### config.mk
export PLATFORM = ihp-sg13g2
export DESIGN_NAME = lsu_mem_ctrl
export DESIGN_NICKNAME = d
export VERILOG_FILES = /design/src/rtl/lsu_mem_ctrl.sv
export SDC_FILE = /design/constraint.sdc
export NUM_CORES = 1
export LEC_CHECK = 0
export ABC_AREA = 1
export BUFFER_PORTS_ARGS = -buffer_cell sg13g2_buf_2
export CAP_MARGIN = 15
export CELL_PAD_IN_SITES_DETAIL_PLACEMENT = 0
export CELL_PAD_IN_SITES_GLOBAL_PLACEMENT = 1
export CORE_ASPECT_RATIO = 1.4
export CORE_MARGIN = 22
export CORE_UTILIZATION = 42
export CTS_CLUSTER_SIZE = 8
export DETAILED_ROUTE_END_ITERATION = 10
export GPL_TIMING_DRIVEN = 0
export PLACE_DENSITY_LB_ADDON = 0.1
export SLEW_MARGIN = 10
export SYNTH_ARGS = -nofsm -noshare
export SYNTH_HDL_FRONTEND = slang
export SYNTH_SLANG_ARGS = --single-unit
### constraint.sdc
create_clock -name clk -period 1.5 [get_ports clk]
set_input_delay 0.075 -clock clk [delete_from_list [all_inputs] [get_ports clk]]
set_output_delay 0.075 -clock clk [all_outputs]
set_load 0.01 [all_outputs]
### src/rtl/lsu_mem_ctrl.sv
// rtl/lsu_mem_ctrl.sv - load/store unit driving a single-port word-wide data memory
// Sub-word stores are done as read-modify-write; loads are lane-extracted and extended, little-endian.
module lsu_mem_ctrl #(
  parameter int MEM_DEPTH = 32
) (
  input  logic        clk,
  input  logic        rst_n,
  input  logic        req_valid,
  output logic        req_ready,
  input  logic        req_we,
  input  logic [1:0]  req_size,
  input  logic        req_unsigned,
  input  logic [31:0] req_addr,
  input  logic [31:0] req_wdata,
  output logic        rsp_valid,
  input  logic        rsp_ready,
  output logic [31:0] rsp_rdata,
  output logic        rsp_err,
  output logic        mem_wen,
  output logic [31:0] mem_addr,
  output logic [31:0] mem_wdata,
  input  logic [31:0] mem_rdata
);

  typedef enum logic [1:0] {
    S_IDLE = 2'b00,
    S_RD   = 2'b01,
    S_WR   = 2'b10,
    S_RSP  = 2'b11
  } state_e;

  localparam logic [29:0] DEPTH_W = 30'(MEM_DEPTH);

  state_e      state_q, state_d;
  logic        ready_q, ready_d;
  logic        we_q, we_d;
  logic [1:0]  size_q, size_d;
  logic        uns_q, uns_d;
  logic [1:0]  lane_q, lane_d;
  logic [31:0] wdata_q, wdata_d;
  logic [31:0] rsp_rdata_q, rsp_rdata_d;
  logic        rsp_err_q, rsp_err_d;
  logic        mem_wen_q, mem_wen_d;
  logic [31:0] mem_addr_q, mem_addr_d;
  logic [31:0] mem_wdata_q, mem_wdata_d;

  logic        accept;
  logic        req_err;
  logic [31:0] byte_sh;
  logic [31:0] half_sh;
  logic [31:0] ld_data;
  logic [31:0] st_word;

  assign accept = req_valid & ready_q & (state_q == S_IDLE);

  always_comb begin
    req_err = 1'b0;
    case (req_size)
      2'b01:   req_err = req_addr[0];
      2'b10:   req_err = (req_addr[1:0] != 2'b00);
      2'b11:   req_err = 1'b1;
      default: req_err = 1'b0;
    endcase
    if (req_addr[31:2] >= DEPTH_W) begin
      req_err = 1'b1;
    end
  end

  // Lane positions come from the captured address; mem_rdata is valid during RD.
  assign byte_sh = mem_rdata >> {lane_q, 3'b000};
  assign half_sh = mem_rdata >> {lane_q[1], 4'b0000};

  always_comb begin
    ld_data = mem_rdata;
    st_word = mem_rdata;
    case (size_q)
      2'b00: begin
        ld_data = {{24{~uns_q & byte_sh[7]}}, byte_sh[7:0]};
        st_word = (mem_rdata & ~(32'h0000_00FF << {lane_q, 3'b000}))
                | ({24'h0, wdata_q[7:0]} << {lane_q, 3'b000});
      end
      2'b01: begin
        ld_data = {{16{~uns_q & half_sh[15]}}, half_sh[15:0]};
        st_word = (mem_rdata & ~(32'h0000_FFFF << {lane_q[1], 4'b0000}))
                | ({16'h0, wdata_q[15:0]} << {lane_q[1], 4'b0000});
      end
      default: begin
        ld_data = mem_rdata;
        st_word = wdata_q;
      end
    endcase
  end

  always_comb begin
    state_d     = state_q;
    we_d        = we_q;
    size_d      = size_q;
    uns_d       = uns_q;
    lane_d      = lane_q;
    wdata_d     = wdata_q;
    rsp_rdata_d = rsp_rdata_q;
    rsp_err_d   = rsp_err_q;
    mem_wen_d   = mem_wen_q;
    mem_addr_d  = mem_addr_q;
    mem_wdata_d = mem_wdata_q;
    case (state_q)
      S_IDLE: begin
        if (accept) begin
          we_d        = req_we;
          size_d      = req_size;
          uns_d       = req_unsigned;
          lane_d      = req_addr[1:0];
          wdata_d     = req_wdata;
          rsp_rdata_d = 32'h0;
          rsp_err_d   = req_err;
          if (req_err) begin
            state_d = S_RSP;
          end else begin
            mem_addr_d = {2'b00, req_addr[31:2]};
            if (req_we && (req_size == 2'b10)) begin
              mem_wen_d   = 1'b1;
              mem_wdata_d = req_wdata;
              state_d     = S_WR;
            end else begin
              state_d = S_RD;
            end
          end
        end
      end
      S_RD: begin
        if (we_q) begin
          mem_wen_d   = 1'b1;
          mem_wdata_d = st_word;
          state_d     = S_WR;
        end else begin
          rsp_rdata_d = ld_data;
          state_d     = S_RSP;
        end
      end
      S_WR: begin
        mem_wen_d   = 1'b0;
        mem_wdata_d = 32'h0;
        rsp_rdata_d = 32'h0;
        state_d     = S_RSP;
      end
      S_RSP: begin
        if (rsp_ready) begin
          state_d = S_IDLE;
        end
      end
      default: state_d = S_IDLE;
    endcase
  end

  // Registered ready keeps req_ready low through reset and the first edge after it.
  assign ready_d = (state_d == S_IDLE);

  always_ff @(posedge clk or negedge rst_n) begin
    if (!rst_n) begin
      state_q     <= S_IDLE;
      ready_q     <= 1'b0;
      we_q        <= 1'b0;
      size_q      <= 2'b00;
      uns_q       <= 1'b0;
      lane_q      <= 2'b00;
      wdata_q     <= 32'h0;
      rsp_rdata_q <= 32'h0;
      rsp_err_q   <= 1'b0;
      mem_wen_q   <= 1'b0;
      mem_addr_q  <= 32'h0;
      mem_wdata_q <= 32'h0;
    end else begin
      state_q     <= state_d;
      ready_q     <= ready_d;
      we_q        <= we_d;
      size_q      <= size_d;
      uns_q       <= uns_d;
      lane_q      <= lane_d;
      wdata_q     <= wdata_d;
      rsp_rdata_q <= rsp_rdata_d;
      rsp_err_q   <= rsp_err_d;
      mem_wen_q   <= mem_wen_d;
      mem_addr_q  <= mem_addr_d;
      mem_wdata_q <= mem_wdata_d;
    end
  end

  assign req_ready = ready_q;
  assign rsp_valid = (state_q == S_RSP);
  assign rsp_rdata = rsp_rdata_q;
  assign rsp_err   = rsp_err_q;
  assign mem_wen   = mem_wen_q;
  assign mem_addr  = mem_addr_q;
  assign mem_wdata = mem_wdata_q;

endmodule

# --- Word-level counts from Yosys, hierarchy flattened ---
# Index checks and enable logic that the tools add are counted.
totals:
  word_cells: 76
  register_bits: 137
  out_inout_bits: 100
  input_bits: 104
op_classes:
  shifts: 6
  reduce_logical: 10
  n_bitwise: 12
  n_lt_le_gt_ge: 1
  n_eq_ne: 12
  n_mux: 23
ops:
  columns: ["op", "n"]
  rows:
  - ["2-to-1 mux 32 bit", 6]
  - ["one-hot mux 32 bit (3 select lines)", 2]
  - ["one-hot mux 32 bit (2 select lines)", 2]
  - ["AND 32 bit", 2]
  - ["inverter 32 bit", 2]
  - ["bitwise OR 32 bit", 2]
  - ["left shift 16 x 5 -> 32 bit", 1]
  - ["left shift 16 x 5 -> 32 bit, first input constant", 1]
  - ["left shift 8 x 5 -> 32 bit", 1]
  - ["left shift 8 x 5 -> 32 bit, first input constant", 1]
  - [">> shifter 32 x 5 -> 16 bit", 1]
  - [">> shifter 32 x 5 -> 8 bit", 1]
  - [">= comparator 30 x 6 -> 1 bit, second input constant", 1]
  - ["equality test 2 bit, second input constant", 4]
  - ["2-to-1 mux 2 bit", 4]
  - ["!= test 2 bit, second input constant", 4]
  - ["one-hot mux 2 bit (4 select lines)", 1]
  - ["equality test 2 x 1 -> 1 bit, second input constant", 3]
  - ["zero test 2 bit", 3]
  - ["2-to-1 mux 1 bit", 6]
  - ["one-hot mux 1 bit (3 select lines)", 2]
  - ["AND reduction 3 bit", 2]
  - ["AND reduction 5 bit", 1]
  - ["AND 1 bit", 4]
  - ["other kinds (6)", 7]

# --- Logic depth before layout (Yosys ltp) ---
# Gate-level depths: netlist of the first run.
depth:
  depth_word: 7
  depth_mapped: 12
  depth_no_buf: 10

# --- Worst setup path after synthesis of the first run ---
# Ideal clock, no wire load.
synth_timing:
  path_kind: "register -> register"
  startpoint: "register size_q[0]"
  endpoint: "register rsp_rdata_q[21], in the netlist rsp_rdata[21]"
  setup_slack_ns: 0.358
  path_buffers: 4
  synth_period_minus_slack_ns: 1.142
  required_time_ns: 1.373
  path_stages_with_launch: 13
  arrival_ns: 1.015
  setup_ns: 0.127
  path_cell_list: "dfrbpq_1 -> buf_16 -> inv_8 -> nor2_2 -> nand2_2 -> buf_8 -> nor2_2 -> o21ai_1 -> buf_4 -> buf_16 -> nand3_1 -> nand2_1 -> o21ai_1"
synth_between:
  elab_chain_cells: 4
  elab_cells_between_ends: 5
  cone_classes: "1 x eq/ne; 3 x mux; 1 x reduce/logical"
synth_rtl:
  columns: ["item", "line_no", "rtl"]
  rows:
  - ["start: declaration", "37", "logic [1:0] size_q, size_d;"]
  - ["start signal: assignment", "176", "size_q <= size_d;"]
  - ["equality test 2 x 1 -> 1 bit / zero test 2 bit (equally long branches)", "76", "case (size_q)"]
  - ["one-hot mux 32 bit (2 select lines) (*)", "76", null]
  - ["2-to-1 mux 32 bit (*)", "131", "if (we_q) begin"]
  - ["one-hot mux 32 bit (3 select lines) (*)", "106", "case (state_q)"]
  - ["end signal: assignment", "180", "rsp_rdata_q <= rsp_rdata_d;"]
  - ["end: declaration", "41", "logic [31:0] rsp_rdata_q, rsp_rdata_d;"]
# Mark *: on every way between the ends. The rest lies on a longest branch, timed or not. The select of a mux whose other input is x is not followed.
# A chain may end at the register's enable or synchronous reset.

# --- Worst setup path in the final report of the first run ---
layout_timing:
  startpoint: "register size_q[0]"
  endpoint: "register rsp_rdata_q[25], in the netlist rsp_rdata[25]"
# The elaborated chain is that of the path after synthesis.

==> results.sh, run 1 <==
export IMPL_drtAntennaViolNets=0
export IMPL_drc=0
export IMPL_drt_total_wl_um=39260
export IMPL_rsz0062_at_grt="no"
export IMPL_worst_ep_arrival_time_ns=1.67
export IMPL_viasPerCell=5.662
export IMPL_initial_utilization=0.4238
export IMPL_drtIter0Drc=438
export IMPL_finalWorstSetupSlack_ns=0.06875
export IMPL_num_antenna_cells=0
export IMPL_syn_area_per_cell_um2=14.49
export IMPL_setup_violations=0
export IMPL_grt_pass1_wl_um=58080
export IMPL_ys_types=30
export IMPL_io_pins=204
export IMPL_metal4_usage=0.003032
export IMPL_yosysWarnings=1
export IMPL_fin_skew_ns=0.005171
export IMPL_grt_max_degree=17
export IMPL_use_metal2=0.2560
export IMPL_dpl_hpwl_um=31830
export IMPL_h_tree_depth=5
export IMPL_required_ns=1.74
export IMPL_dp_slack_ns=-0.5411
export IMPL_violations="fanout limit"
export IMPL_leakagePower_nw=968.8
export IMPL_area_growth_syn_to_layout_pct=37.32
export IMPL_relSlewSlack=0.8784
export IMPL_tap_cells=0
export IMPL_die_w_um=196.1
export IMPL_num_vias=7547
export IMPL_die_y_um=257.0
export IMPL_tritoncts="built"
export IMPL_netlist_area_um2=13610
export IMPL_first_global_vias=7924
export IMPL_cts_sinks=137
export IMPL_tightest_slew_ns=0.3048
export IMPL_clock_latency_ns=0.37
export IMPL_syn_instance_count=939
export IMPL_globalplace_congestion=0.5747
export IMPL_fill_cells=1838
export IMPL_grt_total_usage=0.1050
export IMPL_fmax_ghz=0.6987
export IMPL_cts_buffers=49
export IMPL_final_nets=1430
export IMPL_ys_ff_latch=137
export IMPL_seq_area_um2=6715
export IMPL_clk_pin_slew_ns=0.03
export IMPL_clockBufferDepth=3
export IMPL_startpoint_type="flip-flop"
export IMPL_drive_above_1_share=0.2723
export IMPL_fin_crit_sh=0.9542
export IMPL_yosysSeqAreaShare=0.4932
export IMPL_path_class="reg2reg"
export IMPL_cts_root_buf="buf_8"
export IMPL_use_metal3=0.1710
export IMPL_wl_per_cell_um=29.45
export IMPL_hp_class="in2reg"
export IMPL_drv_fanout=1
export IMPL_portBuffers=201
export IMPL_core_area_um2=32110
export IMPL_rows=56
export IMPL_final_core_util=0.5820
export IMPL_end_kind="flip-flop"
export IMPL_slew_viol_final=0
export IMPL_drtPass1Iterations=4
export IMPL_stdcell_count=1333
export IMPL_finalCriticalPeriod_ns=1.431
export IMPL_grt_busiest_layer="Metal2"
export IMPL_path_max_fanout=8
export IMPL_numPlacedInstances=1214
export IMPL_status="finished, violations left"
export IMPL_powerDensity_nw_per_um2=1009
export IMPL_cap_violations=0
export IMPL_grt_overflow=0
export IMPL_place_area_um2=15970
export IMPL_design_area_um2=18690
export IMPL_ir_drop_uv=21540
export IMPL_antenna_found_initial=0
export IMPL_ys_flop_type="dfrbpq_1"
export IMPL_multi_input_area_um2=5498
export IMPL_die_area_um2=50400
export IMPL_hold_viol_final=0
[cell usage in the layout (no fill, tap or decap), drive strengths merged]
master,instances
inv,105
dfrbpq,137
nand2b,4
a21oi,28
dlygate4sd1,1
a22oi,15
nand3,84
nor2b,29
and2,1
nand3b,1
nor2,50
buf,385
mux2,17
or2,1
nand2,326
nor3,1
nor4,2
dlygate4sd3,57
tielo,2
o21ai,87
[cell type report]
| cell class | count | share of cell area |
|---|---|---|
| Inverter | 96 | 0.03010 |
| Clock inverter | 9 | 0.002622 |
| Tie cell | 2 | 0.0007768 |
| Clock buffer | 49 | 0.08049 |
| Sequential cell | 137 | 0.3594 |
| Multi-Input combinational cell | 646 | 0.2942 |
| Buffer | 59 | 0.04573 |
| Timing Repair Buffer | 335 | 0.1867 |
[cells in the mapped netlist (9+ instances only)]
library cell / count / area share
a21oi_1: 27 / 0.018
a22oi_1: 15 / 0.012
buf_1: 16 / 0.0085
buf_2: 16 / 0.011
buf_4: 12 / 0.013
buf_8: 11 / 0.019
dfrbpq_1: 137 / 0.49
inv_1: 88 / 0.035
mux2_1: 17 / 0.023
nand2_1: 308 / 0.16
nand2_2: 18 / 0.014
nand3_1: 84 / 0.056
nor2_1: 41 / 0.022
nor2_2: 9 / 0.0072
nor2b_1: 29 / 0.019
o21ai_1: 87 / 0.058
[flip-flops by register name, summed over array words and instances, names as in the netlist]
signal and flops:
mem_wdata 32, rsp_rdata 32, wdata_q 32, mem_addr 30, lane_q 2, size_q 2
state_q 2, mem_wen 1, req_ready 1, rsp_err 1, uns_q 1, we_q 1
[power breakdown]
part,total (mW),internal (mW),switching (mW)
sequential,7.32,6.81,0.516
combinational,6.99,3.04,3.95
clock,4.54,3.18,1.37
[final timing paths]
check                             start       endpoint  slack [ns]  cells past startpoint
setup reg to reg              size_q[0]  rsp_rdata[25]        0.07                     16
hold reg to reg            mem_addr[26]   mem_addr[26]        0.27                      1
max in group asynchronous         rst_n    wdata_q[15]        0.59                      5
setup / recovery              size_q[0]  rsp_rdata[25]        0.07                     16
min in group asynchronous         rst_n    wdata_q[13]        0.26                      3
hold / removal             mem_rdata[0]   rsp_rdata[0]        0.01                      5
[worst max-delay path: stages (launching register included)]
cell      delay, ns
dfrbpq_2       0.20
buf_16         0.08
buf_8          0.08
inv_8          0.03
nor2_2         0.08
buf_8          0.09
nand2_2        0.05
buf_8          0.08
buf_8          0.09
nor2_2         0.06
o21ai_1        0.07
buf_4          0.10
buf_16         0.08
buf_8          0.08
nand3_1        0.04
nand2_1        0.05
o21ai_1        0.05
[logic make-up (layout without fill, tap and decap cells)]
family | count (synthesis) | count (layout) | share of synthesized area
simple gates | 499 | 499 | 0.2911
buf+inv | 155 | 548 | 0.1035
flops | 137 | 137 | 0.4932
compound gates | 130 | 130 | 0.08903
mux | 17 | 17 | 0.02267
other cells | 1 | 2 | 0.0005334
[routing by layer]
layer   wire length [um]  vias up
Metal1                 -     3875
Metal2             19440     3473
Metal3             18180      199
Metal4              1648        0
Metal5                 0        -
[per-stage QoR]
stage          hold slack, ns  total power, mW  TNS, ns
2_1_floorplan          0.1720            11.33        0
6_report              0.01247            18.85        0
5_1_grt              0.009786            19.93        0
4_1_cts             0.0007638            18.72        0
3_5_place_dp           0.2475            13.90   -16.74
3_3_place_gp           0.2470            13.51   -71.15
[timing repair]
action	CTS	global route
resized for setup	27	26
setup endpoints to repair	66	79
pin swaps	1	3
hold buffers	57	0
setup buffers	2	2
hold endpoints to repair	75	0
Note: power is estimated with default switching activity, not from simulation.
==> run 2, diff against run 1 <==
--- a/config.mk
+++ b/config.mk
@@ -12,7 +12,8 @@
 export CELL_PAD_IN_SITES_GLOBAL_PLACEMENT = 1
 export CORE_ASPECT_RATIO = 1.4
 export CORE_MARGIN = 22
-export CORE_UTILIZATION = 42
+export CORE_UTILIZATION = 43
+export CTS_BUF_LIST = sg13g2_buf_4 sg13g2_buf_8
 export CTS_CLUSTER_SIZE = 8
 export DETAILED_ROUTE_END_ITERATION = 10
 export GPL_TIMING_DRIVEN = 0
==> run 2 against run 1 <==
Net effect:
- the run still ends with fanout limit unresolved
- die area down 1.9%
- combinational power barely moved
- clock power down 20%
- via count down 1.3%
- final cell count shrank 0.90%
- wire length fell by 0.14%
- first-iteration DRC count grew 16%
- hold slack improved by 0.032 ns
- largest cell class unchanged
- clock-buffer cell count stayed put
- non-clock buffer count shrank 12
- critical path depth is 4 lower
- highest routed layer is now Metal5
- sequential power about the same
==> results.sh, run 2 (synthesis gave the netlist of run 1 again) <==
export IMPL_switching_share=0.3190
export IMPL_critPathTopFamily="buffers and inverters"
export IMPL_r2r_start="state_q[1]"
export IMPL_final_nets=1418
export IMPL_cts_buffers=49
export IMPL_antenna_found_initial=0
export IMPL_drtAntennaViolNets=0
export IMPL_r2r_setup_slack_ns=0.09
export IMPL_max_stage_delay_ns=0.21
export IMPL_setup_violations=0
export IMPL_dp_slack_ns=-0.5698
export IMPL_grt_max_degree=17
export IMPL_worst_ep_arrival_time_ns=1.60
export IMPL_io_pins=204
export IMPL_r2r_end="mem_wdata[11]"
export IMPL_p_clk_frac=0.203
export IMPL_path_class="reg2reg"
export IMPL_cts_root_buf="buf_8"
export IMPL_required_ns=1.69
export IMPL_drtIter0Drc=508
export IMPL_drt_total_wl_um=39210
export IMPL_internal_power_mw=12.22
export IMPL_rows=55
export IMPL_grt_total_usage=0.1062
export IMPL_metal4_usage=0.003378
export IMPL_grt_pass1_wl_um=57080
export IMPL_die_w_um=194.4
export IMPL_comb_power_share=0.389
export IMPL_drive_above_1_share=0.2748
export IMPL_drtPass1Iterations=4
export IMPL_startpoint_type="flip-flop"
export IMPL_startpoint="state_q[1]"
export IMPL_hp_class="in2reg"
export IMPL_use_metal2=0.2576
export IMPL_layout_commonest_cell="nand2_1"
export IMPL_clockBufferDepth=3
export IMPL_powerDensity_nw_per_um2=991.2
export IMPL_fmax_ghz=0.7094
export IMPL_violations="fanout limit"
export IMPL_drc=0
export IMPL_pwr_share_seq=0.408
export IMPL_ir_drop_uv=31970
export IMPL_holdCritStartpoint="rsp_ready"
export IMPL_relSlewSlack=0.8820
export IMPL_clk_pin_slew_ns=0.03
export IMPL_leakagePower_nw=933.2
export IMPL_finalCriticalPeriod_ns=1.410
export IMPL_wl_per_cell_um=29.68
export IMPL_tritoncts="built"
export IMPL_num_antenna_cells=0
export IMPL_hold_viol_final=0
export IMPL_path_max_fanout=8
export IMPL_fill_cells=1813
export IMPL_min_to="state_q[0]"
export IMPL_end_kind="flip-flop"
export IMPL_die_y_um=254.5
export IMPL_critPathBufInv=7
export IMPL_worstPathCellList="nand2_1 -> inv_1 -> nor2_1 -> buf_4 -> buf_4 -> inv_4 -> a21oi_2 -> buf_4 -> buf_2 -> buf_2 -> nand3_1 -> nand2_1"
export IMPL_holdPathStages=4
export IMPL_drv_fanout=1
export IMPL_first_global_vias=7756
export IMPL_power_switching_mw=5.726
export IMPL_die_area_um2=49460
export IMPL_h_tree_depth=5
export IMPL_initial_utilization=0.4357
export IMPL_final_core_util=0.5798
export IMPL_worst_path_max_delay_cell="dfrbpq_2"
export IMPL_viasPerCell=5.641
export IMPL_slew_viol_final=0
export IMPL_mostFrequentLayoutCells="nand2_1 (307), buf_2 (233), dfrbpq_1 (135)"
export IMPL_cts_sinks=137
export IMPL_finalWorstSetupSlack_ns=0.09026
export IMPL_worst_path_most_repeated_cell="buf_4"
export IMPL_clock_latency_ns=0.31
export IMPL_grt_busiest_layer="Metal2"
export IMPL_grt_overflow=0
export IMPL_cap_violations=0
export IMPL_tightest_slew_ns=0.2958
export IMPL_core_area_um2=31230
export IMPL_status="finished, violations left"
export IMPL_tap_cells=0
export IMPL_area_growth_syn_to_layout_pct=33.08
export IMPL_portBuffers=201
export IMPL_finalPower_mw=17.95
export IMPL_reg2regPathDepth=12
export IMPL_fin_crit_sh=0.9398
export IMPL_fin_skew_ns=0.007728
export IMPL_dpl_hpwl_um=31960
export IMPL_num_vias=7452
export IMPL_globalplace_congestion=0.5708
export IMPL_use_metal3=0.1720
## run 2: cell count changes in the layout (fill, tap and decap cells not counted), sizes merged
cell	previous run	this run
buf	385	388
dlygate4sd1	1	0
dlygate4sd3	57	43
## run 2: worst max-delay path by stage
| stage | end | depth (start not counted) |
|---|---|---|
| 6_report | mem_wdata[11] | 12 |
| 3_3_place_gp | rsp_rdata[2] | 1 |
| 4_1_cts | mem_addr[4] | 10 |
| 3_5_place_dp | rsp_rdata[28] | 16 |
| 5_1_grt | mem_wdata[19] | 13 |
| 2_1_floorplan | rsp_rdata[21] | 12 |
## run 2: metrics by stage
stage / cells / area, um^2 / hold WS [ns] / setup TNS (ns)
CTS: 1316 / 17980 / 0.02520 / 0
global placement: 1141 / 15440 / 0.2444 / -66.44
global route: 1321 / 18110 / 0.04077 / -0.009596
finish: 1321 / 18110 / 0.04410 / 0
detailed placement: 1213 / 15960 / 0.2464 / -16.91
floorplan: 940 / 13620 / 0.1720 / 0
## run 2: routing by layer
layer   wire length, um  vias up
Metal5               27        -
Metal4             1697        4
Metal3            17990      206
Metal2            19490     3400
Metal1                -     3842
## run 2: final cells by class
cell class,instances,area (um^2),area share
Clock buffer,49,1156,0.06382
Timing Repair Buffer,324,3328,0.1837
Clock inverter,9,48.99,0.002705
Inverter,96,562.5,0.03106
Tie cell,2,14.52,0.0008015
Multi-Input combinational cell,646,5490,0.3032
Buffer,58,794.7,0.04388
Sequential cell,137,6715,0.3708
## run 2: power groups by stage
| stage | sequential [mW] | clock, mW | combinational [mW] |
|---|---|---|---|
| 6_report | 7.32 | 3.65 | 6.99 |
| 5_1_grt | 7.43 | 3.86 | 7.73 |
| 4_1_cts | 7.33 | 3.68 | 6.80 |
| 3_5_place_dp | 7.36 | 0 | 6.53 |
| 3_3_place_gp | 7.34 | 0 | 6.15 |
| 2_1_floorplan | 7.37 | 0 | 3.96 |
## run 2: tightest hold or removal path, stage by stage
cell and delay, ns:
buf_2 0.06, inv_1 0.03, o21ai_1 0.07, nand3b_1 0.05
## run 2: timing repair
item,CTS,global route
gates resized for setup,27,30
hold buffers,43,0
pin swaps,1,6
gates cloned,0,0
setup endpoints to repair,71,84
hold endpoints to repair,43,0
setup buffers,2,6
==> run 3, diff against run 2 <==
--- a/config.mk
+++ b/config.mk
@@ -5,7 +5,6 @@
 export SDC_FILE = /design/constraint.sdc
 export NUM_CORES = 1
 export LEC_CHECK = 0
-export ABC_AREA = 1
 export BUFFER_PORTS_ARGS = -buffer_cell sg13g2_buf_2
 export CAP_MARGIN = 15
 export CELL_PAD_IN_SITES_DETAIL_PLACEMENT = 0
==> run 3 against run 2 <==
Net effect:
- the flow still finishes with violations (fanout limit)
- first-iteration DRC count decreased by 11%
- synthesized cell count decreased by 22%
- utilization increased by 1.5 points
- clock skew decreased by 0.00081 ns
- worst setup slack got worse by 0.045 ns
- highest routed layer unchanged
- maximum frequency decreased by 3.1%
- global-route usage increased by 0.22 points
- sequential power increased by 0.7%
- die area decreased by 3.0%
- sequential share of layout area increased by 0.45 points
- non-clock buffer count increased by 14
==> results.sh, run 3 <==
export IMPL_synth_most_common_cell="dfrbpq_1"
export IMPL_cts_buffers=49
export IMPL_rows=54
export IMPL_dr_wl_metal4_um=1575
export IMPL_drt_total_wl_um=38970
export IMPL_dr_wl_metal3_um=16300
export IMPL_path_max_fanout=8
export IMPL_violations="fanout limit"
export IMPL_cap_violations=0
export IMPL_dpl_hpwl_um=31360
export IMPL_io_pins=204
export IMPL_top_layer_used="Metal5"
export IMPL_drtIter0Drc=452
export IMPL_grt_pass1_wl_um=56350
export IMPL_die_y_um=250.5
export IMPL_place_area_um2=15480
export IMPL_core_area_um2=30080
export IMPL_design_area_um2=17890
export IMPL_clockBufferDepth=3
export IMPL_clock_latency_ns=0.30
export IMPL_startpoint_type="flip-flop"
export IMPL_synth_compound_area_frac=0.1887
export IMPL_multi_input_area_um2=5550
export IMPL_yosysWarnings=1
export IMPL_syn_instance_count=737
export IMPL_mostFrequentLayoutCells="buf_2 (230), dfrbpq_1 (135), buf_1 (85)"
export IMPL_ys_ff_latch=137
export IMPL_globalplace_congestion=0.5727
export IMPL_viasPerCell=6.249
export IMPL_wl_per_cell_um=34.54
export IMPL_worst_path_max_delay_cell="mux2_1"
export IMPL_num_antenna_cells=0
export IMPL_netlist_area_um2=13100
export IMPL_leakagePower_nw=888.2
export IMPL_slew_viol_final=0
export IMPL_rsz0062_at_grt="yes"
export IMPL_first_global_vias=7328
export IMPL_seq_area_um2=6715
export IMPL_fmax_ghz=0.6873
export IMPL_tritoncts="built"
export IMPL_finalCriticalPeriod_ns=1.455
export IMPL_h_tree_depth=5
export IMPL_clk_pin_slew_ns=0.03
export IMPL_powerDensity_nw_per_um2=966.6
export IMPL_initial_utilization=0.4356
export IMPL_netlist_area_leader_share=0.5123
export IMPL_worstPathCellList="buf_4 -> mux2_1 -> nor4_2 -> buf_8 -> buf_16 -> o21ai_1 -> buf_4 -> buf_8 -> buf_16 -> a221oi_1 -> nor3_1"
export IMPL_status="finished, violations left"
export IMPL_synthXorXnorAreaFrac=0
export IMPL_drive_above_1_share=0.3041
export IMPL_area_growth_syn_to_layout_pct=36.56
export IMPL_max_stage_delay_ns=0.18
export IMPL_relSlewSlack=0.8992
export IMPL_drc=0
export IMPL_yosysSeqAreaShare=0.5123
export IMPL_layout_commonest_cell="buf_2"
export IMPL_die_area_um2=47980
export IMPL_numPlacedInstances=1015
export IMPL_antenna_found_initial=0
export IMPL_tightest_slew_ns=0.2527
export IMPL_tap_cells=0
export IMPL_cts_root_buf="buf_8"
export IMPL_portBuffers=201
export IMPL_fill_cells=1644
export IMPL_drtPass1Iterations=4
export IMPL_num_vias=7049
export IMPL_fin_crit_sh=0.9700
export IMPL_hold_viol_final=0
export IMPL_die_w_um=191.5
export IMPL_drtAntennaViolNets=0
export IMPL_synth_common_cells="dfrbpq_1 (137), mux2_1 (75), o21ai_1 (65)"
export IMPL_final_nets=1225
export IMPL_ir_drop_uv=16140
export IMPL_yosysTopAreaCell="dfrbpq_1"
export IMPL_stdcell_count=1128
export IMPL_grt_overflow=0
export IMPL_grt_total_usage=0.1084
export IMPL_worst_ep_arrival_time_ns=1.63
export IMPL_drv_fanout=1
export IMPL_hp_class="in2reg"
export IMPL_synth_comb_area_leader="compound AO/OA/AOI/OAI gates"
export IMPL_ys_top_cells_by_area="dfrbpq_1 (51%), mux2_1 (10%), o21ai_1 (4.5%)"
export IMPL_path_class="reg2reg"
export IMPL_grt_max_degree=17
export IMPL_muxShareOfSynthArea=0.1039
export IMPL_end_kind="flip-flop"
export IMPL_setup_violations=0
export IMPL_wl_metal2_um=21090
export IMPL_syn_area_per_cell_um2=17.78
export IMPL_final_core_util=0.5948
export IMPL_ys_flop_type="dfrbpq_1"
export IMPL_cts_sinks=137
export IMPL_required_ns=1.68
export IMPL_synthSimpleGateAreaFrac=0.1277
export IMPL_fin_skew_ns=0.006921
export IMPL_ys_types=31
==> run 3: cell types whose count changed after synthesis, moves of 11 or more <==
cell / before / now
a21oi_1: 27 / 52
nand2_1: 308 / 57
inv_1: 88 / 39
nand2_2: 18 / 1
a221oi_1: 0 / 40
mux2_1: 17 / 75
nor2_1: 41 / 53
o21ai_1: 87 / 65
a21o_1: 0 / 42
nand3_1: 84 / 3
buf_1: 16 / 29
a22oi_1: 15 / 26
==> run 3: timing repair <==
| action | CTS | global route |
|---|---|---|
| hold buffers | 44 | 0 |
| setup buffers | 3 | 8 |
| endpoints found under the setup margin | 119 | 78 |
| resized for setup | 44 | 36 |
| pin swaps | 6 | 8 |
| hold endpoints to repair | 44 | 0 |
==> run 3: kinds of logic (layout without fill, tap and decap cells) <==
family / count (synthesis) / after routing
mux: 75 / 75
flops: 137 / 137
simple gates: 194 / 194
compound gates: 226 / 226
other cells: 1 / 2
buf+inv: 104 / 494
==> run 3: through the flow <==
step	total power [mW]	TNS (ns)	setup slack (ns)	hold WS [ns]
6_report	17.29	0	0.04501	0.03002
4_1_cts	16.93	0	0.007087	0.002614
5_1_grt	18.15	-0.06848	-0.01992	0.004971
3_5_place_dp	13.02	-23.94	-0.3447	0.2653
3_3_place_gp	12.57	-56.08	-0.4792	0.2610
2_1_floorplan	10.70	0	0.2643	0.1706
==> run 3: area by class of cell <==
| cell class | count | area share |
|---|---|---|
| buffer | 63 | 0.03783 |
| clock buffer | 49 | 0.06460 |
| clock inverter | 9 | 0.002738 |
| inverter | 40 | 0.01227 |
| multi-input combinational | 495 | 0.3102 |
| sequential | 137 | 0.3753 |
| tie | 2 | 0.0008113 |
| timing repair buffer | 333 | 0.1962 |
==> run 3: where the power goes <==
group	internal [mW]	switching [mW]	total, mW
registers	6.80	0.568	7.37
logic	3.05	3.25	6.30
clock network	2.40	1.22	3.62
==> run 3: layer usage <==
| layer | track usage | up-vias |
|---|---|---|
| Metal5 | 0 | - |
| Metal1 | - | 3495 |
| Metal2 | 0.2872 | 3338 |
| Metal4 | 0.004039 | 2 |
| Metal3 | 0.1579 | 214 |
==> run 3: worst max-delay path: cells and delay by family, from the launching register on <==
| family | cells | cell delay, ns |
|---|---|---|
| AO/OA/AOI/OAI | 2 | 0.18 |
| AND/OR/NAND/NOR | 2 | 0.23 |
| multiplexers | 1 | 0.18 |
| buffers and inverters | 6 | 0.56 |
| flip-flops | 1 | 0.17 |
==> run 3: path summary, 6_finish.rpt <==
| kind | to | start | cells past startpoint | slack [ns] |
|---|---|---|---|---|
| setup / recovery | mem_wdata[17] | state_q[0] | 11 | 0.05 |
| hold / removal | rsp_rdata[29] | mem_rdata[29] | 3 | 0.03 |
| setup reg to reg | mem_wdata[17] | state_q[0] | 11 | 0.05 |
| hold reg to reg | mem_addr[6] | mem_addr[6] | 1 | 0.27 |
| max in group asynchronous | mem_addr[10] | rst_n | 5 | 0.66 |
| min in group asynchronous | uns_q | rst_n | 3 | 0.28 |
